The PDK used here is ASAP7 with modified .lib files: the timing, capacitance and power values were changed, while the .lef, .gds and wire RC files are unchanged. All results below are for the modified .lib, and differ from what the original PDK gives.

File: config.mk
export PLATFORM = asap7
export DESIGN_NAME = ref_seq_reader
export DESIGN_NICKNAME = d
export VERILOG_FILES = /design/src/rtl/sw_pkg.sv /design/src/rtl/ref_block_fifo.sv /design/src/rtl/ref_seq_reader.sv
export SDC_FILE = /design/constraint.sdc
export NUM_CORES = 2
export LEC_CHECK = 0
export ABC_AREA = 1
export BUFFER_PORTS_ARGS = -buffer_cell BUFx2_ASAP7_75t_R
export CAP_MARGIN = 40
export CORE_ASPECT_RATIO = 0.8
export CORE_UTILIZATION = 31
export CORNER = WC
export CTS_CLUSTER_SIZE = 24
export DETAILED_ROUTE_END_ITERATION = 16
export GPL_TIMING_DRIVEN = 0
export PLACE_DENSITY_LB_ADDON = 0.15
export SLEW_MARGIN = 20
export SYNTH_ARGS = -nofsm -noshare
export SYNTH_HDL_FRONTEND = slang
export SYNTH_HIERARCHICAL = 1
export SYNTH_MINIMUM_KEEP_SIZE = 0
export SYNTH_SLANG_ARGS = --single-unit
export WC_NLDM_LIB_FILES = /design/modified/asap7sc7p5t_AO_RVT_SS_nldm_211120.lib /design/modified/asap7sc7p5t_INVBUF_RVT_SS_nldm_220122.lib /design/modified/asap7sc7p5t_OA_RVT_SS_nldm_211120.lib /design/modified/asap7sc7p5t_SIMPLE_RVT_SS_nldm_211120.lib /design/modified/asap7sc7p5t_SEQ_RVT_SS_nldm_220123.lib
File: constraint.sdc
# times in ps, capacitances in fF
create_clock -name clk -period 580 [get_ports clk]
set_clock_uncertainty 20 [all_clocks]
set_input_delay 87 -clock clk [delete_from_list [all_inputs] [get_ports clk]]
set_output_delay 87 -clock clk [all_outputs]
set_load 2 [all_outputs]
File: src/rtl/sw_pkg.sv
// Shared types and widths for the reference-sequence reader and its block buffer.
package sw_pkg;

  localparam int ADDR_W          = 25;
  localparam int LEN_W           = 25;
  localparam int REF_LENGTH_DFLT = 128;

  typedef enum logic [1:0] {
    IDLE  = 2'd0,
    ISSUE = 2'd1,
    DRAIN = 2'd2
  } state_t;

  // Block addresses wrap modulo 2^ADDR_W.
  function automatic logic [ADDR_W-1:0] next_addr(input logic [ADDR_W-1:0] a);
    return a + 25'd1;
  endfunction

endpackage

File: src/rtl/ref_block_fifo.sv
// Synchronous first-word-fall-through block buffer with an occupancy count.
module ref_block_fifo #(
  parameter int WIDTH = 256,
  parameter int DEPTH = 8,
  localparam int PW = $clog2(DEPTH),
  localparam int CW = PW + 1
) (
  input  logic             clk,
  input  logic             rst,
  input  logic             push,
  input  logic [WIDTH-1:0] push_data,
  input  logic             pop,
  output logic [WIDTH-1:0] pop_data,
  output logic             valid,
  output logic [CW-1:0]    count
);

  logic [WIDTH-1:0] mem [DEPTH];
  logic [PW-1:0]    wr_ptr_r;
  logic [PW-1:0]    rd_ptr_r;
  logic [CW-1:0]    count_r;
  logic             do_push_s;
  logic             do_pop_s;

  assign do_push_s = push && (count_r != CW'(DEPTH));
  assign do_pop_s  = pop && (count_r != {CW{1'b0}});

  // Pointer and occupancy bookkeeping; pointers wrap since DEPTH is a power of two.
  always_ff @(posedge clk or negedge rst) begin
    if (!rst) begin
      wr_ptr_r <= {PW{1'b0}};
      rd_ptr_r <= {PW{1'b0}};
      count_r  <= {CW{1'b0}};
    end else begin
      if (do_push_s) wr_ptr_r <= wr_ptr_r + PW'(1'b1);
      if (do_pop_s)  rd_ptr_r <= rd_ptr_r + PW'(1'b1);
      if (do_push_s && !do_pop_s)      count_r <= count_r + CW'(1'b1);
      else if (!do_push_s && do_pop_s) count_r <= count_r - CW'(1'b1);
      else                             count_r <= count_r;
    end
  end

  // Storage array carries no reset; only entries below the count are ever read.
  always_ff @(posedge clk) begin
    if (do_push_s) mem[wr_ptr_r] <= push_data;
  end

  assign pop_data = mem[rd_ptr_r];
  assign valid    = (count_r != {CW{1'b0}});
  assign count    = count_r;

endmodule

File: src/rtl/ref_seq_reader.sv
// Streams a run of reference blocks from DRAM into the engine, issuing reads only
// while the block buffer has room for every read already in flight.
module ref_seq_reader
  import sw_pkg::*;
#(
  parameter int REF_LENGTH = REF_LENGTH_DFLT,
  parameter int FIFO_DEPTH = 8
) (
  input  logic                    clk,
  input  logic                    rst,
  input  logic [ADDR_W-1:0]       ref_addr_in,
  input  logic [LEN_W-1:0]        ref_length_in,
  input  logic                    ref_info_valid_in,
  output logic                    busy_out,
  output logic [ADDR_W-1:0]       dram_rd_addr_out,
  output logic                    dram_rd_valid_out,
  input  logic                    dram_rd_rdy_in,
  input  logic [2*REF_LENGTH-1:0] dram_rd_data_in,
  input  logic                    dram_rd_data_valid_in,
  output logic [2*REF_LENGTH-1:0] ref_seq_block_out,
  output logic                    ref_seq_block_valid_out,
  input  logic                    ref_seq_block_rdy_in,
  output logic                    spurious_rsp_out
);

  localparam int CW = $clog2(FIFO_DEPTH) + 1;

  state_t            state_r, state_next_s;
  logic [ADDR_W-1:0] addr_r, addr_next_s;
  logic [LEN_W-1:0]  remaining_r, rem_next_s;
  logic [CW-1:0]     outstanding_r, out_next_s;
  logic [CW-1:0]     fifo_count_s, cnt_next_s;
  logic              rd_valid_r, busy_r, spurious_r;
  logic              rd_hs_s, rsp_ok_s, rsp_bad_s, pop_s, fifo_valid_s;
  logic              credit_s, rd_valid_next_s;

  assign rd_hs_s   = rd_valid_r && dram_rd_rdy_in;
  assign rsp_ok_s  = dram_rd_data_valid_in && (outstanding_r != {CW{1'b0}});
  assign rsp_bad_s = dram_rd_data_valid_in && (outstanding_r == {CW{1'b0}});
  assign pop_s     = fifo_valid_s && ref_seq_block_rdy_in;

  ref_block_fifo #(.WIDTH(2*REF_LENGTH), .DEPTH(FIFO_DEPTH)) u_fifo (
    .clk       (clk),
    .rst       (rst),
    .push      (rsp_ok_s),
    .push_data (dram_rd_data_in),
    .pop       (pop_s),
    .pop_data  (ref_seq_block_out),
    .valid     (fifo_valid_s),
    .count     (fifo_count_s)
  );

  // Post-edge in-flight read count and buffer occupancy used for the credit check.
  always_comb begin
    out_next_s = outstanding_r;
    cnt_next_s = fifo_count_s;
    if (rd_hs_s && !rsp_ok_s)      out_next_s = outstanding_r + CW'(1'b1);
    else if (!rd_hs_s && rsp_ok_s) out_next_s = outstanding_r - CW'(1'b1);
    else                           out_next_s = outstanding_r;
    if (rsp_ok_s && !pop_s)        cnt_next_s = fifo_count_s + CW'(1'b1);
    else if (!rsp_ok_s && pop_s)   cnt_next_s = fifo_count_s - CW'(1'b1);
    else                           cnt_next_s = fifo_count_s;
  end

  // Request sequencing: accept, issue reads, then wait for the buffer to drain.
  always_comb begin
    state_next_s = state_r;
    addr_next_s  = addr_r;
    rem_next_s   = remaining_r;
    case (state_r)
      IDLE: begin
        if (ref_info_valid_in && (ref_length_in != 25'd0)) begin
          state_next_s = ISSUE;
          addr_next_s  = ref_addr_in;
          rem_next_s   = ref_length_in;
        end else begin
          state_next_s = IDLE;
        end
      end
      ISSUE: begin
        if (rd_hs_s) begin
          addr_next_s  = next_addr(addr_r);
          rem_next_s   = remaining_r - 25'd1;
          state_next_s = (remaining_r == 25'd1) ? DRAIN : ISSUE;
        end else begin
          state_next_s = ISSUE;
        end
      end
      DRAIN: begin
        if ((out_next_s == {CW{1'b0}}) && (cnt_next_s == {CW{1'b0}})) state_next_s = IDLE;
        else                                                          state_next_s = DRAIN;
      end
      default: state_next_s = IDLE;
    endcase
  end

  // A pending command holds until accepted; a new one needs a free buffer slot.
  assign credit_s        = (int'(out_next_s) + int'(cnt_next_s)) < FIFO_DEPTH;
  assign rd_valid_next_s = (rd_valid_r && !rd_hs_s) ||
                           ((state_next_s == ISSUE) && (rem_next_s != 25'd0) && credit_s);

  // State, counters and registered outputs.
  always_ff @(posedge clk or negedge rst) begin
    if (!rst) begin
      state_r       <= IDLE;
      addr_r        <= 25'd0;
      remaining_r   <= 25'd0;
      outstanding_r <= {CW{1'b0}};
      rd_valid_r    <= 1'b0;
      busy_r        <= 1'b0;
      spurious_r    <= 1'b0;
    end else begin
      state_r       <= state_next_s;
      addr_r        <= addr_next_s;
      remaining_r   <= rem_next_s;
      outstanding_r <= out_next_s;
      rd_valid_r    <= rd_valid_next_s;
      busy_r        <= (state_next_s != IDLE);
      spurious_r    <= spurious_r || rsp_bad_s;
    end
  end

  assign busy_out                = busy_r;
  assign dram_rd_addr_out        = addr_r;
  assign dram_rd_valid_out       = rd_valid_r;
  assign ref_seq_block_valid_out = fifo_valid_s;
  assign spurious_rsp_out        = spurious_r;

endmodule

File: asap7_excerpts/config.mk
# Excerpt of asap7/config.mk
# A value set with ?= is a default, which the design's own settings replace.
export DONT_USE_CELLS          = *x1p*_ASAP7* *xp*_ASAP7*
export DONT_USE_CELLS          += SDF* ICG*
export IO_PLACER_H             ?= M4
export IO_PLACER_V             ?= M5
export PLACE_DENSITY ?= 0.60
export MIN_ROUTING_LAYER       ?= M2
export MIN_CLK_ROUTING_LAYER   ?= M4
export MAX_ROUTING_LAYER       ?= M7
File: asap7_excerpts/tech.lef
# Excerpt of asap7/lef/asap7_tech_1x_201209.lef
LAYER M2
  TYPE ROUTING ;
  DIRECTION HORIZONTAL ;
  WIDTH 0.018 ;
  PITCH 0.045 0.036 ;
END M2
LAYER M3
  TYPE ROUTING ;
  DIRECTION VERTICAL ;
  PITCH 0.036 ;
  WIDTH 0.018 ;
END M3
LAYER M4
  TYPE ROUTING ;
  DIRECTION HORIZONTAL ;
  PITCH 0.048 ;
  WIDTH 0.024 ;
END M4
LAYER M5
  TYPE ROUTING ;
  DIRECTION VERTICAL ;
  PITCH 0.048 ;
  WIDTH 0.024 ;
END M5
LAYER M6
  TYPE ROUTING ;
  DIRECTION HORIZONTAL ;
  PITCH 0.064 ;
  WIDTH 0.032 ;
END M6
LAYER M7
  TYPE ROUTING ;
  DIRECTION VERTICAL ;
  PITCH 0.064 ;
  WIDTH 0.032 ;
  TYPE ROUTING ;
  DIRECTION VERTICAL ;
END M7
# Excerpt of asap7/lef/asap7sc7p5t_28_R_1x_220121a.lef
SITE asap7sc7p5t
  CLASS CORE ;
  SIZE 0.054 BY 0.270 ;
END asap7sc7p5t
File: asap7_excerpts/setRC.tcl
# Excerpt of asap7/setRC.tcl
# Resistance in kohm and capacitance in fF, per um of wire. Final timing uses extracted values instead.
set_layer_rc -layer M2 -resistance 4.62311E-02 -capacitance 1.84542E-01
set_layer_rc -layer M3 -resistance 3.63251E-02 -capacitance 1.53955E-01
set_layer_rc -layer M4 -resistance 2.03083E-02 -capacitance 1.89434E-01
set_layer_rc -layer M5 -resistance 1.93005E-02 -capacitance 1.71593E-01
set_layer_rc -layer M6 -resistance 1.18619E-02 -capacitance 1.76146E-01
set_layer_rc -layer M7 -resistance 1.25311E-02 -capacitance 1.47030E-01
set_wire_rc -signal -resistance 3.23151E-02 -capacitance 1.73323E-01
set_wire_rc -clock -resistance 5.13971E-02 -capacitance 1.44549E-01
File: asap7_excerpts/modified/cells.lib
/* modified .lib: these are not the original PDK's values */
/* An excerpt, not the whole library; the values are the modified ones that the flow read. It holds,
   for a selection of cell families, the type with the most instances after synthesis. It also
   covers part of the worst setup path after layout. Delay tables are given for some arcs of that
   path, cut to the rows and columns near its slews and loads. Of an arc's conditions, only those
   that set its delay on the path are kept. The other tables are samples, cut to their first index
   points. Units and nominal conditions, the same in each file, are given once. Other cells,
   attributes and tables are omitted. */
/* /design/modified/asap7sc7p5t_AO_RVT_SS_nldm_211120.lib (modified) */
library (asap7sc7p5t_AO_RVT_SS_nldm_211120) {
  delay_model : table_lookup;
  capacitive_load_unit (1,ff);
  leakage_power_unit : "1pW";
  time_unit : "1ps";
  voltage_unit : "1V";
  input_threshold_pct_fall : 50;
  input_threshold_pct_rise : 50;
  nom_voltage : 0.63;
  output_threshold_pct_fall : 50;
  output_threshold_pct_rise : 50;
  slew_lower_threshold_pct_fall : 10;
  slew_lower_threshold_pct_rise : 10;
  slew_upper_threshold_pct_fall : 90;
  slew_upper_threshold_pct_rise : 90;
  lu_table_template (delay_template_7x7_x1) {
    variable_1 : input_net_transition;
    variable_2 : total_output_net_capacitance;
  }
  power_lut_template (power_template_7x7_x1) {
    variable_1 : input_transition_time;
    variable_2 : total_output_net_capacitance;
  }
  cell (AO21x1_ASAP7_75t_R) {
    area : 0.08748;
    pin (Y) {
      direction : output;
      function : "(A1 * A2) + (B)";
      timing () {
        related_pin : "A2";
        timing_sense : positive_unate;
        timing_type : combinational;
        cell_fall (delay_template_7x7_x1) {
          index_1 ("5, 10, 20");
          index_2 ("0.72, 1.44, 2.88");
          values ( \
            "27.8192, 32.2537, 39.8828", \
            "28.919, 33.3671, 41.0161", \
            "31.7204, 36.158, 43.8268" \
          );
        }
      }
    }
    pin (A1) {
      direction : input;
      capacitance : 0.365299;
      rise_capacitance : 0.365299;
      fall_capacitance : 0.360013;
    }
    pin (A2) {
      direction : input;
      capacitance : 0.375059;
      rise_capacitance : 0.37489;
      fall_capacitance : 0.375059;
    }
    pin (B) {
      direction : input;
      capacitance : 0.37569;
      rise_capacitance : 0.372992;
      fall_capacitance : 0.37569;
    }
  }
  cell (AOI21x1_ASAP7_75t_R) {
    area : 0.11664;
    leakage_power () {
      value : 2568.45;
    }
    pin (Y) {
      direction : output;
      function : "(!A1 * !B) + (!A2 * !B)";
      internal_power () {
        related_pin : "B";
        when : "(!A1 * !A2)";
        rise_power (power_template_7x7_x1) {
          index_1 ("5, 10, 20");
          index_2 ("0.36, 0.72, 1.44");
          values ( \
            "0.198645, 0.201078, 0.203444", \
            "0.195222, 0.196512, 0.19986", \
            "0.191271, 0.192541, 0.19402" \
          );
        }
      }
    }
    pin (A1) {
      direction : input;
      capacitance : 0.730909;
      rise_capacitance : 0.724775;
      fall_capacitance : 0.730909;
    }
    pin (A2) {
      direction : input;
      capacitance : 0.6286;
      rise_capacitance : 0.6286;
      fall_capacitance : 0.627003;
    }
    pin (B) {
      direction : input;
      capacitance : 0.757108;
      rise_capacitance : 0.757108;
      fall_capacitance : 0.75561;
    }
  }
}
/* /design/modified/asap7sc7p5t_INVBUF_RVT_SS_nldm_220122.lib (modified) */
library (asap7sc7p5t_INVBUF_RVT_SS_nldm_211120) {
  lu_table_template (delay_template_7x7_x1) {
    variable_1 : input_net_transition;
    variable_2 : total_output_net_capacitance;
  }
  cell (BUFx12f_ASAP7_75t_R) {
    area : 0.26244;
    pin (Y) {
      direction : output;
      function : "A";
      timing () {
        related_pin : "A";
        timing_sense : positive_unate;
        timing_type : combinational;
        cell_fall (delay_template_7x7_x1) {
          index_1 ("20, 40, 80, 160");
          index_2 ("5.76, 11.52, 23.04");
          values ( \
            "46.2043, 51.7388, 60.9665", \
            "57.0893, 62.7508, 72.0372", \
            "72.9292, 78.8945, 88.6317", \
            "93.9447, 100.528, 110.871" \
          );
        }
      }
    }
    pin (A) {
      direction : input;
      capacitance : 1.5013;
      rise_capacitance : 1.5013;
      fall_capacitance : 1.50063;
    }
  }
  cell (BUFx2_ASAP7_75t_R) {
    area : 0.0729;
    leakage_power () {
      value : 2168.78;
    }
    pin (Y) {
      direction : output;
      function : "A";
    }
    pin (A) {
      direction : input;
      capacitance : 0.349485;
      rise_capacitance : 0.349485;
      fall_capacitance : 0.349399;
    }
  }
  cell (INVx1_ASAP7_75t_R) {
    area : 0.04374;
    leakage_power () {
      value : 608.156;
    }
    pin (Y) {
      direction : output;
      function : "!A";
    }
    pin (A) {
      direction : input;
      capacitance : 0.567191;
      rise_capacitance : 0.567191;
      fall_capacitance : 0.56655;
    }
  }
  cell (INVx6_ASAP7_75t_R) {
    area : 0.11664;
    pin (Y) {
      direction : output;
      function : "!A";
      timing () {
        related_pin : "A";
        timing_sense : negative_unate;
        timing_type : combinational;
        cell_fall (delay_template_7x7_x1) {
          index_1 ("20, 40, 80");
          index_2 ("5.76, 11.52, 23.04");
          values ( \
            "15.7881, 21.254, 31.5895", \
            "21.4176, 28.8835, 40.1953", \
            "28.8137, 39.515, 54.9282" \
          );
        }
      }
    }
    pin (A) {
      direction : input;
      capacitance : 3.16727;
      rise_capacitance : 3.16727;
      fall_capacitance : 3.16357;
    }
  }
}
/* /design/modified/asap7sc7p5t_OA_RVT_SS_nldm_211120.lib (modified) */
library (asap7sc7p5t_OA_RVT_SS_nldm_211120) {
  lu_table_template (delay_template_7x7_x1) {
    variable_1 : input_net_transition;
    variable_2 : total_output_net_capacitance;
  }
  cell (OA22x2_ASAP7_75t_R) {
    area : 0.1458;
    pin (Y) {
      direction : output;
      function : "(A1 * B1) + (A1 * B2) + (A2 * B1) + (A2 * B2)";
      timing () {
        related_pin : "B1";
        timing_sense : positive_unate;
        timing_type : combinational;
        when : "(A1 * !A2 * !B2)";
        cell_fall (delay_template_7x7_x1) {
          index_1 ("40, 80");
          index_2 ("1.44, 2.88");
          values ( \
            "57.0185, 63.651", \
            "67.1657, 73.9815" \
          );
        }
      }
    }
    pin (A1) {
      direction : input;
      capacitance : 0.363966;
      rise_capacitance : 0.360996;
      fall_capacitance : 0.363966;
    }
    pin (A2) {
      direction : input;
      capacitance : 0.391434;
      rise_capacitance : 0.391387;
      fall_capacitance : 0.391434;
    }
    pin (B1) {
      direction : input;
      capacitance : 0.33174;
      rise_capacitance : 0.33174;
      fall_capacitance : 0.331458;
    }
    pin (B2) {
      direction : input;
      capacitance : 0.369605;
      rise_capacitance : 0.369605;
      fall_capacitance : 0.365862;
    }
  }
  cell (OAI21x1_ASAP7_75t_R) {
    area : 0.11664;
    leakage_power () {
      value : 1737.38;
    }
    pin (Y) {
      direction : output;
      function : "(!A1 * !A2) + (!B)";
    }
    pin (A1) {
      direction : input;
      capacitance : 0.740333;
      rise_capacitance : 0.740333;
      fall_capacitance : 0.733306;
    }
    pin (A2) {
      direction : input;
      capacitance : 0.629544;
      rise_capacitance : 0.629544;
      fall_capacitance : 0.628199;
    }
    pin (B) {
      direction : input;
      capacitance : 0.840643;
      rise_capacitance : 0.839981;
      fall_capacitance : 0.840643;
    }
  }
}
/* /design/modified/asap7sc7p5t_SIMPLE_RVT_SS_nldm_211120.lib (modified) */
library (asap7sc7p5t_SIMPLE_RVT_SS_nldm_211120) {
  lu_table_template (delay_template_7x7_x1) {
    variable_1 : input_net_transition;
    variable_2 : total_output_net_capacitance;
  }
  power_lut_template (power_template_7x7_x1) {
    variable_1 : input_transition_time;
    variable_2 : total_output_net_capacitance;
  }
  cell (AND3x1_ASAP7_75t_R) {
    area : 0.08748;
    leakage_power () {
      value : 1357.02;
    }
    pin (Y) {
      direction : output;
      function : "(A * B * C)";
      timing () {
        related_pin : "A";
        timing_sense : positive_unate;
        timing_type : combinational;
        cell_rise (delay_template_7x7_x1) {
          index_1 ("5, 10");
          index_2 ("0.72, 1.44, 2.88");
          values ( \
            "43.69, 51.6379, 65.4263", \
            "45.3392, 53.2402, 67.068" \
          );
        }
      }
    }
    pin (A) {
      direction : input;
      capacitance : 0.548668;
      rise_capacitance : 0.547046;
      fall_capacitance : 0.548668;
    }
    pin (B) {
      direction : input;
      capacitance : 0.511133;
      rise_capacitance : 0.511133;
      fall_capacitance : 0.501984;
    }
    pin (C) {
      direction : input;
      capacitance : 0.510343;
      rise_capacitance : 0.510343;
      fall_capacitance : 0.499426;
    }
  }
  cell (FAx1_ASAP7_75t_R) {
    area : 0.20412;
    leakage_power () {
      value : 3161.48;
    }
    pin (CON) {
      direction : output;
      function : "(!A * !B) + (!A * !CI) + (!B * !CI)";
      timing () {
        related_pin : "A";
        timing_sense : negative_unate;
        timing_type : combinational;
        cell_rise (delay_template_7x7_x1) {
          index_1 ("5, 10, 20");
          index_2 ("0.72, 1.44");
          values ( \
            "29.3143, 38.6923", \
            "31.0267, 40.4333", \
            "34.0513, 43.4914" \
          );
        }
      }
    }
    pin (SN) {
      direction : output;
      function : "(A * B * !CI) + (A * !B * CI) + (!A * B * CI) + (!A * !B * !CI)";
    }
    pin (A) {
      direction : input;
      capacitance : 1.61416;
      rise_capacitance : 1.61416;
      fall_capacitance : 1.611;
    }
    pin (B) {
      direction : input;
      capacitance : 1.76618;
      rise_capacitance : 1.7652;
      fall_capacitance : 1.76618;
    }
    pin (CI) {
      direction : input;
      capacitance : 1.34026;
      rise_capacitance : 1.33584;
      fall_capacitance : 1.34026;
    }
  }
  cell (NAND2x1_ASAP7_75t_R) {
    area : 0.08748;
    leakage_power () {
      value : 703.731;
    }
    pin (Y) {
      direction : output;
      function : "(!A) + (!B)";
      timing () {
        related_pin : "A";
        timing_sense : negative_unate;
        timing_type : combinational;
        cell_rise (delay_template_7x7_x1) {
          index_1 ("5, 10");
          index_2 ("0.72, 1.44, 2.88");
          values ( \
            "21.7385, 28.6315, 42.1271", \
            "24.1263, 31.0785, 44.6301" \
          );
        }
      }
    }
    pin (A) {
      direction : input;
      capacitance : 0.897152;
      rise_capacitance : 0.897152;
      fall_capacitance : 0.865647;
    }
    pin (B) {
      direction : input;
      capacitance : 0.896711;
      rise_capacitance : 0.896621;
      fall_capacitance : 0.896711;
    }
  }
  cell (NOR2x1_ASAP7_75t_R) {
    area : 0.08748;
    leakage_power () {
      value : 1095.55;
    }
    pin (Y) {
      direction : output;
      function : "(!A * !B)";
      internal_power () {
        related_pin : "B";
        rise_power (power_template_7x7_x1) {
          index_1 ("5, 10, 20");
          index_2 ("0.72, 1.44");
          values ( \
            "0.164738, 0.167135", \
            "0.160321, 0.163197", \
            "0.156758, 0.159097" \
          );
        }
      }
    }
    pin (A) {
      direction : input;
      capacitance : 0.761566;
      rise_capacitance : 0.739605;
      fall_capacitance : 0.761566;
    }
    pin (B) {
      direction : input;
      capacitance : 0.77408;
      rise_capacitance : 0.77408;
      fall_capacitance : 0.772684;
    }
  }
  cell (NOR2x2_ASAP7_75t_R) {
    area : 0.1458;
    pin (Y) {
      direction : output;
      function : "(!A * !B)";
      timing () {
        related_pin : "B";
        timing_sense : negative_unate;
        timing_type : combinational;
        cell_rise (delay_template_7x7_x1) {
          index_1 ("10, 20, 40");
          index_2 ("1.44, 2.88");
          values ( \
            "18.7321, 25.2753", \
            "22.6822, 29.2132", \
            "28.2101, 36.8244" \
          );
        }
      }
    }
    pin (A) {
      direction : input;
      capacitance : 1.46621;
      rise_capacitance : 1.42442;
      fall_capacitance : 1.46621;
    }
    pin (B) {
      direction : input;
      capacitance : 1.56105;
      rise_capacitance : 1.56105;
      fall_capacitance : 1.55901;
    }
  }
  cell (OR3x1_ASAP7_75t_R) {
    area : 0.08748;
    leakage_power () {
      value : 1345.95;
    }
    pin (Y) {
      direction : output;
      function : "(A) + (B) + (C)";
      timing () {
        related_pin : "A";
        timing_sense : positive_unate;
        timing_type : combinational;
        cell_rise (delay_template_7x7_x1) {
          index_1 ("5, 10");
          index_2 ("0.72, 1.44, 2.88");
          values ( \
            "28.1062, 35.2264, 48.8704", \
            "30.6542, 37.8095, 51.5177" \
          );
        }
      }
    }
    pin (A) {
      direction : input;
      capacitance : 0.527212;
      rise_capacitance : 0.527212;
      fall_capacitance : 0.526501;
    }
    pin (B) {
      direction : input;
      capacitance : 0.490467;
      rise_capacitance : 0.484137;
      fall_capacitance : 0.490467;
    }
    pin (C) {
      direction : input;
      capacitance : 0.490967;
      rise_capacitance : 0.48239;
      fall_capacitance : 0.490967;
    }
  }
  cell (TIEHIx1_ASAP7_75t_R) {
    area : 0.04374;
    leakage_power () {
      value : 1.2188;
    }
    pin (H) {
      direction : output;
      function : "1";
    }
  }
  cell (XOR2x2_ASAP7_75t_R) {
    area : 0.16038;
    leakage_power () {
      value : 3752.34;
    }
    pin (Y) {
      direction : output;
      function : "(A * !B) + (!A * B)";
      timing () {
        related_pin : "A";
        timing_sense : positive_unate;
        timing_type : combinational;
        when : "!B";
        cell_rise (delay_template_7x7_x1) {
          index_1 ("5, 10");
          index_2 ("1.44, 2.88");
          values ( \
            "41.7916, 49.5161", \
            "43.6344, 51.3424" \
          );
        }
      }
    }
    pin (A) {
      direction : input;
      capacitance : 0.618496;
      rise_capacitance : 0.57196;
      fall_capacitance : 0.618496;
    }
    pin (B) {
      direction : input;
      capacitance : 0.657844;
      rise_capacitance : 0.657844;
      fall_capacitance : 0.652001;
    }
  }
}
/* /design/modified/asap7sc7p5t_SEQ_RVT_SS_nldm_220123.lib (modified) */
library (asap7sc7p5t_SEQ_RVT_SS_nldm_220123) {
  lu_table_template (delay_template_7x7) {
    variable_1 : input_net_transition;
    variable_2 : total_output_net_capacitance;
  }
  power_lut_template (passive_power_template_7x1) {
    variable_1 : input_transition_time;
  }
  cell (DFFASRHQNx1_ASAP7_75t_R) {
    area : 0.37908;
    pin (QN) {
      direction : output;
      function : "IQN";
      timing () {
        related_pin : "CLK";
        timing_sense : non_unate;
        timing_type : rising_edge;
        cell_fall (delay_template_7x7) {
          index_1 ("20, 40, 80");
          index_2 ("2.88, 5.76");
          values ( \
            "93.0181, 110.481", \
            "98.8949, 116.346", \
            "108.29, 125.759" \
          );
        }
      }
    }
    pin (CLK) {
      direction : input;
      capacitance : 0.429642;
      rise_capacitance : 0.429642;
      fall_capacitance : 0.429062;
    }
    pin (D) {
      direction : input;
      capacitance : 0.522533;
      rise_capacitance : 0.522533;
      fall_capacitance : 0.516476;
    }
    pin (RESETN) {
      direction : input;
      capacitance : 0.696985;
      rise_capacitance : 0.696985;
      fall_capacitance : 0.694055;
    }
    pin (SETN) {
      direction : input;
      capacitance : 1.01615;
      rise_capacitance : 1.01615;
      fall_capacitance : 1.01564;
    }
    ff (IQN,IQNN) {
      clear : "!SETN";
      clocked_on : "CLK";
      next_state : "!D";
      preset : "!RESETN";
    }
  }
  cell (DFFHQNx1_ASAP7_75t_R) {
    area : 0.2916;
    leakage_power () {
      value : 4124.19;
    }
    pin (QN) {
      direction : output;
      function : "IQN";
    }
    pin (CLK) {
      direction : input;
      capacitance : 0.442172;
      rise_capacitance : 0.442101;
      fall_capacitance : 0.442172;
      internal_power () {
        when : "(!D * !QN)";
        fall_power (passive_power_template_7x1) {
          index_1 ("5, 10, 20");
          values ( \
            "0.613771, 0.610911, 0.605339" \
          );
        }
      }
    }
    pin (D) {
      direction : input;
      capacitance : 0.519479;
      rise_capacitance : 0.519479;
      fall_capacitance : 0.51347;
    }
    ff (IQN,IQNN) {
      clocked_on : "CLK";
      next_state : "!D";
    }
  }
}
Results with the modified .lib:
=== Yosys cells after proc, flatten, opt, wreduce, memory -nomap -nowiden ===
Memories as Yosys holds them, arrays and structs flattened.
Cells that the tools add are included.

* $add $sub $neg: 9
* Magnitude comparators: 1
* Equality and inequality tests: 7
* Mux-type cells: 19
* Reduce and logical (&&, ||, !) cells: 36

{| class="wikitable"
|+ Operator list
! operator !! count
|-
| 2-to-1 mux 25 bit || 4
|-
| one-hot mux 25 bit (2 select lines) || 2
|-
| nonzero test 25 bit || 2
|-
| adder 25 x 1 -> 25 bit (second input constant) || 1
|-
| == test 25 x 1 -> 1 bit (second input constant) || 1
|-
| subtractor 25 x 1 -> 25 bit (second input constant) || 1
|-
| 2-to-1 mux 4 bit || 6
|-
| logical AND 1 bit || 17
|-
| zero test 4 bit || 3
|-
| adder 4 x 1 -> 4 bit (second input constant) || 2
|-
| nonzero test 4 bit || 2
|-
| subtractor 4 x 1 -> 4 bit (second input constant) || 2
|-
| adder 3 x 1 -> 3 bit (second input constant) || 2
|-
| 2-to-1 mux 2 bit || 3
|-
| one-hot mux 2 bit (3 select lines) || 1
|-
| nonzero test 2 bit || 3
|-
| adder 4 x 4 -> 5 bit || 1
|-
| zero test 1 bit || 5
|-
| less-than comparator 5 x 4 -> 1 bit (second input constant) || 1
|-
| == test 2 x 1 -> 1 bit (second input constant) || 2
|-
| inequality test 2 bit (second input constant) || 2
|-
| inequality test 4 bit (second input constant) || 1
|-
| 2-to-1 mux 1 bit || 3
|-
| AND reduction 3 bit || 1
|-
| 3 further kinds || 4
|}

* Register bits after elaboration: 69
* RAM bits: 2048
* Input bits: 312
* Output and inout port bits: 285
* Logic and storage cells: 83
* Memories: 1

{| class="wikitable"
|+ Memory list
! name !! words !! bits a word !! rd ports !! clocked after Yosys merged registers in !! write ports !! RTL line !! RTL
|-
| u_fifo.mem || 8 || 256 || 1 || 0 || 1 || ref_block_fifo.sv:18 || <nowiki>logic [WIDTH-1:0] mem [DEPTH];</nowiki>
|}

=== Logic depth before layout (Yosys ltp) ===
* Word-level depth: 14
* Mapped depth: 15
* Mapped depth without buffers: 15

=== Modules after synthesis ===
The synthesis kept the hierarchy.

{| class="wikitable"
|+ Modules (own cells, without submodules)
! module !! times used !! cells each !! area an instance (um2) !! sequential area each (um2)
|-
| ref_block_fifo || 1 || 10840 || 1431.727 || 600.988
|-
| ref_seq_reader || 1 || 701 || 81.735 || 22.366
|}

=== Worst setup path after synthesis ===
Ideal clock, no wire load.

* Path type: register to register
* Start point: register state_r[1]
* End point: register addr_r[11], in the netlist dram_rd_addr_out[11]
* Setup time: 32.5 ps
* Data arrival time: 603.9 ps
* Data required time: 527.5 ps
* Path slack: -76.4 ps
* Cell stages (with the launch flop): 11
* Buffers on the path: 5
* Path through: DFFASRHQNx1 BUFx6f INVx4 NOR2x1 INVx1 BUFx3 BUFx4f BUFx3 BUFx3 NAND2x1 AOI22x1

* Cells in the longest elaborated chain, start to end: 3
* Elaborated cells between the ends (all ways): 7
* Classes of those cells: eq/ne: 3; mux: 1; reduce/logical: 3

{| class="wikitable"
|+ RTL lines
! what !! RTL line !! RTL
|-
| start: declaration || ref_seq_reader.sv:28 || <nowiki>state_t state_r, state_next_s;</nowiki>
|-
| start signal: assignment || ref_seq_reader.sv:113 || <nowiki>state_r <= state_next_s;</nowiki>
|-
| == test 2 x 1 -> 1 bit or zero test 2 bit (tied branches) || ref_seq_reader.sv:70 || <nowiki>case (state_r)</nowiki>
|-
| inequality test 2 bit (no line) or nonzero test 2 bit (tied branches) || n/a ||
|-
| AND reduction 3 bit (no line) || n/a ||
|-
| end signal: assignment || ref_seq_reader.sv:114 || <nowiki>addr_r <= addr_next_s;</nowiki>
|-
| end: declaration || ref_seq_reader.sv:29 || <nowiki>logic [ADDR_W-1:0] addr_r, addr_next_s;</nowiki>
|}

Several ways; a longest one is shown, not always the timed one.
A chain may end at the register's enable or synchronous reset.

=== Worst setup path after layout ===
* Start point: register u_fifo.rd_ptr_r[1]
* End point: output ref_seq_block_out[153]

* Cells in the longest elaborated chain, start to end: 1

{| class="wikitable"
|+ RTL lines
! what !! RTL line !! RTL
|-
| start: declaration || ref_block_fifo.sv:20 || <nowiki>logic [PW-1:0] rd_ptr_r;</nowiki>
|-
| start signal: assignment || ref_block_fifo.sv:32 || <nowiki>rd_ptr_r <= {PW{1'b0}};</nowiki>
|-
| start signal: assignment || ref_block_fifo.sv:36 || <nowiki>if (do_pop_s) rd_ptr_r <= rd_ptr_r + PW'(1'b1);</nowiki>
|-
| memory (8 x 256 bit) || n/a ||
|-
| end: declaration || ref_seq_reader.sv:20 || <nowiki>output logic [2*REF_LENGTH-1:0] ref_seq_block_out,</nowiki>
|}

No other way between the ends.

=== The excerpt's cells in the synthesized netlist ===
{| class="wikitable"
|+ Instances and area
! cell !! count !! total area (um2)
|-
| DFFHQNx1 || 2048 || 597.197
|-
| INVx1 || 1413 || 61.805
|-
| NOR2x1 || 1299 || 113.637
|-
| AOI21x1 || 1146 || 133.669
|-
| AO21x1 || 987 || 86.343
|-
| OAI21x1 || 951 || 110.925
|-
| NAND2x1 || 935 || 81.794
|-
| BUFx2 || 910 || 66.339
|-
| BUFx12f || 91 || 23.882
|-
| AND3x1 || 87 || 7.611
|-
| DFFASRHQNx1 || 69 || 26.157
|-
| OR3x1 || 66 || 5.774
|-
| OA22x2 || 23 || 3.353
|-
| XOR2x2 || 13 || 2.085
|-
| NOR2x2 || 6 || 0.875
|-
| TIEHIx1 || 2 || 0.087
|-
| FAx1 || 1 || 0.204
|-
| types not in the excerpt (24) || 1494 || 191.727
|-
| total || 11541 || 1513.462
|}

=== Worst setup path after layout, arc by arc ===
With extracted wires. A load is pins plus wire; the timer also models wire resistance, so a delay can differ from the table's value at that load.

* Path type: register to output
* Clock arrival at the launching flip-flop: 270.5 ps

{| class="wikitable"
|+ Arc by arc
! cell !! pins !! edge in and out !! input wire delay (ps) !! input transition (ps) !! load capacitance (fF) !! arc delay (ps) !! output arrival (ps)
|-
| DFFASRHQNx1 || CLK -> QN || rise -> fall || 0.0 || 30.6 || 5.36 || 111.0 || 381.4
|-
| BUFx6f || A -> Y || fall -> fall || 0.5 || 73.1 || 1.87 || 68.0 || 450.0
|-
| NOR2x2 || B -> Y || fall -> rise || 0.3 || 21.2 || 2.08 || 25.9 || 476.1
|-
| BUFx6f || A -> Y || rise -> rise || 0.3 || 32.6 || 4.22 || 50.5 || 526.9
|-
| INVx6 || A -> Y || rise -> fall || 1.0 || 27.4 || 7.58 || 18.4 || 546.4
|-
| BUFx12f || A -> Y || fall -> fall || 4.1 || 26.3 || 12.48 || 51.3 || 601.8
|-
| BUFx12f || A -> Y || fall -> fall || 13.3 || 52.6 || 3.91 || 60.0 || 675.1
|-
| BUFx12f || A -> Y || fall -> fall || 1.7 || 20.7 || 5.53 || 45.5 || 722.2
|-
| BUFx12f || A -> Y || fall -> fall || 3.7 || 23.6 || 11.97 || 49.6 || 775.5
|-
| OA22x2 || B1 -> Y || fall -> fall || 13.7 || 52.8 || 0.51 || 55.9 || 845.1
|-
| AO21x1 || A2 -> Y || fall -> fall || 0.0 || 17.2 || 1.00 || 32.6 || 877.8
|-
| OAI21x1 || B -> Y || fall -> rise || 0.1 || 17.8 || 3.72 || 26.7 || 904.5
|-
| BUFx6f || A -> Y || rise -> rise || 1.1 || 104.3 || 2.29 || 71.7 || 977.3
|}

* Data arrival time: 977.5 ps
* Data required time: 473.0 ps
* Path slack: -504.5 ps

Results with the modified .lib:
==> impl_metrics.sql <==
INSERT INTO impl_metrics (metric_group, metric, value, unit) VALUES
('sta', 'finalCritPeriodShare', '187', '%'),
('synthesis', 'synth_seq_area_share', '41.2', '%'),
('global_route', 'grt_pass1_wl', '75.7', 'mm'),
('drt', 'routed-via-count', '119000', ''),
('global_route', 'globalRouteOverflowTotal', '0', ''),
('worst_setup_path', 'cp_num_buf_inv', '8', ''),
('worst_setup_path', 'worst_setup_path_start_kind', 'flip-flop', ''),
('synthesis', 'synth.largest_area_cell', 'DFFHQNx1_ASAP7_75t_R', ''),
('worst_setup_path', 'critical_path.cell_chain', 'BUFx6f -> NOR2x2 -> BUFx6f -> INVx6 -> BUFx12f -> BUFx12f -> BUFx12f -> BUFx12f -> OA22x2 -> AO21x1 -> OAI21x1 -> BUFx6f', ''),
('synthesis', 'post_synth_main_area_contributors', 'DFFHQNx1_ASAP7_75t_R, AOI21x1_ASAP7_75t_R, NOR2x1_ASAP7_75t_R, OAI21x1_ASAP7_75t_R, AO21x1_ASAP7_75t_R', ''),
('die', 'top_level_ports', '597', ''),
('die', 'num_rows', '231', ''),
('finish', 'antennaDiodeCount', '0', ''),
('sta', 'rsz0062_at_grt', 'true', ''),
('power_and_ir_drop', 'total_power', '28300', 'uW'),
('power_and_ir_drop', 'share_comb_of_total_power', '47.3', '%'),
('synthesis', 'synth.cell_area', '1510', 'um2'),
('finish', 'drive_above_1_share', '35.8', '%'),
('drt', 'drc_violations_left', '0', ''),
('die', 'area_of_the_core', '4870', 'um2'),
('die', 'vertical_die_dimension', '64.5', 'um'),
('run', 'max_cap_violations', '0', ''),
('worst_setup_path', 'required', '473', 'ps'),
('status', 'outcome', 'finished, violations left', ''),
('synthesis', 'synth_warn', '33', ''),
('power_and_ir_drop', 'net-switching-power', '8230', 'uW'),
('power_and_ir_drop', 'total_leakage_power', '29.0', 'uW'),
('synthesis', 'synth_top_area_share', '39.5', '%'),
('sta', 'setup_violations', '2345', ''),
('clock_network', 'clock-root-buffer', 'BUFx16f_ASAP7_75t_R', ''),
('clock_network', 'clock_tree.htree_level_count', '4', ''),
('synthesis', 'syn-mean-instance-area', '0.131', 'um2'),
('die', 'start_util', '31.1', '%'),
('drt', 'violation_count_after_the_first_detailed_route_iteration', '1357', ''),
('sta', 'final_hold_slack', '22.5', 'ps'),
('sta', 'timing_worst_slew_pin_value', '241', 'ps'),
('global_route', 'global_route.usage.total', '12.7', '%'),
('sta', 'postLayoutSetupSlackWorst', '-505', 'ps'),
('worst_setup_path', 'worst_path_most_repeated_cell', 'BUFx12f_ASAP7_75t_R', ''),
('power_and_ir_drop', 'power_switching_share', '29.1', '%'),
('placed_design', 'port_bufs', '408', ''),
('finish', 'areaGrowthSynthToFinish', '27.9', '%'),
('worst_setup_path', 'critPathMaxStageDelay', '111', 'ps'),
('worst_setup_path', 'worst_path_dominant_cell_family', 'buffers and inverters', ''),
('die', 'dieArea', '5170', 'um2'),
('power_and_ir_drop', 'pwr-share-seq', '35.1', '%'),
('sta', 'timing.slew.headroom', '24.8', '%'),
('drt', 'pre_antenna_drt_iters', '4', ''),
('power_and_ir_drop', 'power.density_cell_area', '14600', 'nW/um2'),
('placed_design', 'routabilityCongestion', '0.593', ''),
('synthesis', 'synth.ff_latch_count', '2117', ''),
('worst_setup_path', 'timing.critical_path.slowest_stage_cell', 'DFFASRHQNx1_ASAP7_75t_R', ''),
('global_route', 'grt_pass1_vias', '102000', ''),
('finish', 'final.fill_count', '23100', ''),
('power_and_ir_drop', 'power_frac_clock', '17.5', '%'),
('worst_setup_path', 'timing.setup.critical_path_class', 'reg -> out', ''),
('sta', 'timing.final.hold_violations', '0', ''),
('drt', 'antenna_violating_nets_left', '0', ''),
('drt', 'drt-vias-per-instance', '8.03', ''),
('finish', 'num-nets-final', '14200', ''),
('drt', 'routedWlPerCell', '3.95', 'um'),
('clock_network', 'worst_skew_pair.late_latency', '270', 'ps'),
('drt', 'drt_wl_total', '58.4', 'mm'),
('clock_network', 'cts_sinks', '2117', ''),
('synthesis', 'synth_unique_cells', '41', ''),
('sta', 'slew_violations', '0', ''),
('placed_design', 'placed_cells_incl_taps', '12900', ''),
('sta', 'fmax', '922', 'MHz'),
('global_route', 'largest_net_degree_at_the_start_of_global_routing', '26', ''),
('status', 'violations', 'negative setup slack', ''),
('worst_hold_path', 'hold_path.class', 'in -> reg', '');
## cells in the final DEF, fill, tap and decap left out, types with 520 or more instances in the layout
| master | instances |
|---|---|
| BUFx12f_ASAP7_75t_R | 520 |
| OAI21x1_ASAP7_75t_R | 951 |
| AOI21x1_ASAP7_75t_R | 1146 |
| NAND2x1_ASAP7_75t_R | 733 |
| BUFx2_ASAP7_75t_R | 2076 |
| OA21x2_ASAP7_75t_R | 657 |
| AO21x1_ASAP7_75t_R | 986 |
| DFFHQNx1_ASAP7_75t_R | 2048 |
| INVx1_ASAP7_75t_R | 1407 |
| NOR2x1_ASAP7_75t_R | 920 |
## worst paths after layout
check                           cells after the start  slack, ps            startpoint                      to
worst max-delay path                               12       -505    u_fifo/rd_ptr_r[1]  ref_seq_block_out[153]
worst min-delay path                                6         23  dram_rd_data_in[200]      u_fifo/mem[7][200]
worst max register to register                     14       -302      outstanding_r[0]       u_fifo/mem[7][62]
worst min register to register                      1         45    u_fifo/mem[4][159]      u_fifo/mem[4][159]
max in group asynchronous                           7        417                   rst    dram_rd_addr_out[23]
min in group asynchronous                           7         58                   rst    dram_rd_addr_out[16]
## power groups by stage
stage	sequential (uW)	combinational, uW	clock, uW
after global placement	10100	10200	0
after floorplan	10000	7460	0
after detailed placement	10100	10600	0
final	9930	13400	4950
after CTS	9920	12600	4970
after global routing	10000	13900	5090
## synthesized netlist by cell type
cell and number:
BUFx12f_ASAP7_75t_R 91, AND4x1_ASAP7_75t_R 6, AOI21x1_ASAP7_75t_R 1146, MAJx2_ASAP7_75t_R 1
NAND2x1_ASAP7_75t_R 935, NAND3x2_ASAP7_75t_R 1, DFFHQNx1_ASAP7_75t_R 2048, INVx2_ASAP7_75t_R 5
AO22x1_ASAP7_75t_R 20, NOR3x2_ASAP7_75t_R 1, DFFASRHQNx1_ASAP7_75t_R 69, OAI22x1_ASAP7_75t_R 3
NAND3x1_ASAP7_75t_R 15, AOI22x1_ASAP7_75t_R 119, OR3x1_ASAP7_75t_R 66, AND5x1_ASAP7_75t_R 1
AOI221x1_ASAP7_75t_R 256, XNOR2x2_ASAP7_75t_R 1, INVx1_ASAP7_75t_R 1413, BUFx2_ASAP7_75t_R 910
AND2x2_ASAP7_75t_R 28, TIEHIx1_ASAP7_75t_R 2, INVx3_ASAP7_75t_R 4, OA21x2_ASAP7_75t_R 657
NOR2x1_ASAP7_75t_R 1299, FAx1_ASAP7_75t_R 1, OAI21x1_ASAP7_75t_R 951, BUFx4f_ASAP7_75t_R 11
NOR3x1_ASAP7_75t_R 16, OA22x2_ASAP7_75t_R 23, AO21x1_ASAP7_75t_R 987, NAND2x2_ASAP7_75t_R 6
NOR2x2_ASAP7_75t_R 6, AO31x2_ASAP7_75t_R 2, OA211x2_ASAP7_75t_R 1, XOR2x2_ASAP7_75t_R 13
BUFx3_ASAP7_75t_R 200, BUFx6f_ASAP7_75t_R 74, AND3x1_ASAP7_75t_R 87, AOI211x1_ASAP7_75t_R 64
INVx4_ASAP7_75t_R 2
## logic make-up (layout without fill, tap and decap cells)
| kind of cell | Yosys count | after routing | synth area share (%) |
|---|---|---|---|
| fa+ha+maj | 2 | 2 | 0.0222 |
| flops | 2117 | 2117 | 41.2 |
| simple gates | 2467 | 2467 | 14.5 |
| compound gates | 4229 | 4229 | 32.1 |
| other cells | 2 | 69 | 0.00578 |
| buf+inv | 2710 | 5084 | 12.0 |
| xor+xnor | 14 | 14 | 0.148 |
## final cells by class
class                      instances  area (um2)  share of cell area, %
multi-input combinational       6712         742                   38.3
buffer                          1227         157                   8.14
inverter                        1424        62.8                   3.25
sequential                      2117         623                   32.2
timing repair buffer            2132         225                   11.6
clock inverter                    26        4.94                  0.255
tap                              811        23.6                   1.22
clock buffer                     275        92.9                   4.80
tie                               69        3.02                  0.156
## worst reg2reg max path, delay by kind of cell (launching register included)
kind                   cells  stage delay [ps]
and+or+nand+nor            3              170
AOI/OAI and AO/OA          3              124
DFF                        1               97
buffers and inverters      8              446
## layer usage
layer | GRT usage, % | part of all wire (%) | up-vias | routed length, um
M1 | - | - | 41800 | -
M2 | 31.7 | 42 | 68800 | 24600
M3 | 24.8 | 46 | 7316 | 26900
M4 | 3.08 | 9.0 | 916 | 5280
M5 | 2.33 | 2.6 | 16 | 1540
M6 | 0 | 0.0034 | 0 | 2
M7 | 0 | 0 | - | 0
## registers in the layout, indices dropped and copies added (netlist names)
signal / cells
dram_rd_addr_out: 25
remaining_r: 25
busy_out: 1
u_fifo/rd_ptr_r: 3
u_fifo/count: 4
spurious_rsp_out: 1
dram_rd_valid_out: 1
u_fifo/mem: 2048
state_r: 2
u_fifo/wr_ptr_r: 3
outstanding_r: 4
## per-stage QoR
stage	utilization, %	worst slack (ps)	TNS [ps]	area [um2]
after floorplan	-	-68.2	-87083	1550
after global placement	33.0	-811	-690373	1610
after detailed placement	33.3	-593	-650915	1620
after CTS	38.8	-550	-715679	1890
after global routing	39.7	-549	-642756	1940
final	39.7	-505	-572179	1940
## what timing repair did
item | CTS | global route
endpoints found under the hold margin | 2182 | 2
hold buffers | 1363 | 2
pin swaps | 155 | 256
endpoints found under the setup margin | 2369 | 2374
cloned | 57 | 80
setup buffers | 70 | 115
Note: power is estimated with default switching activity, not from simulation.
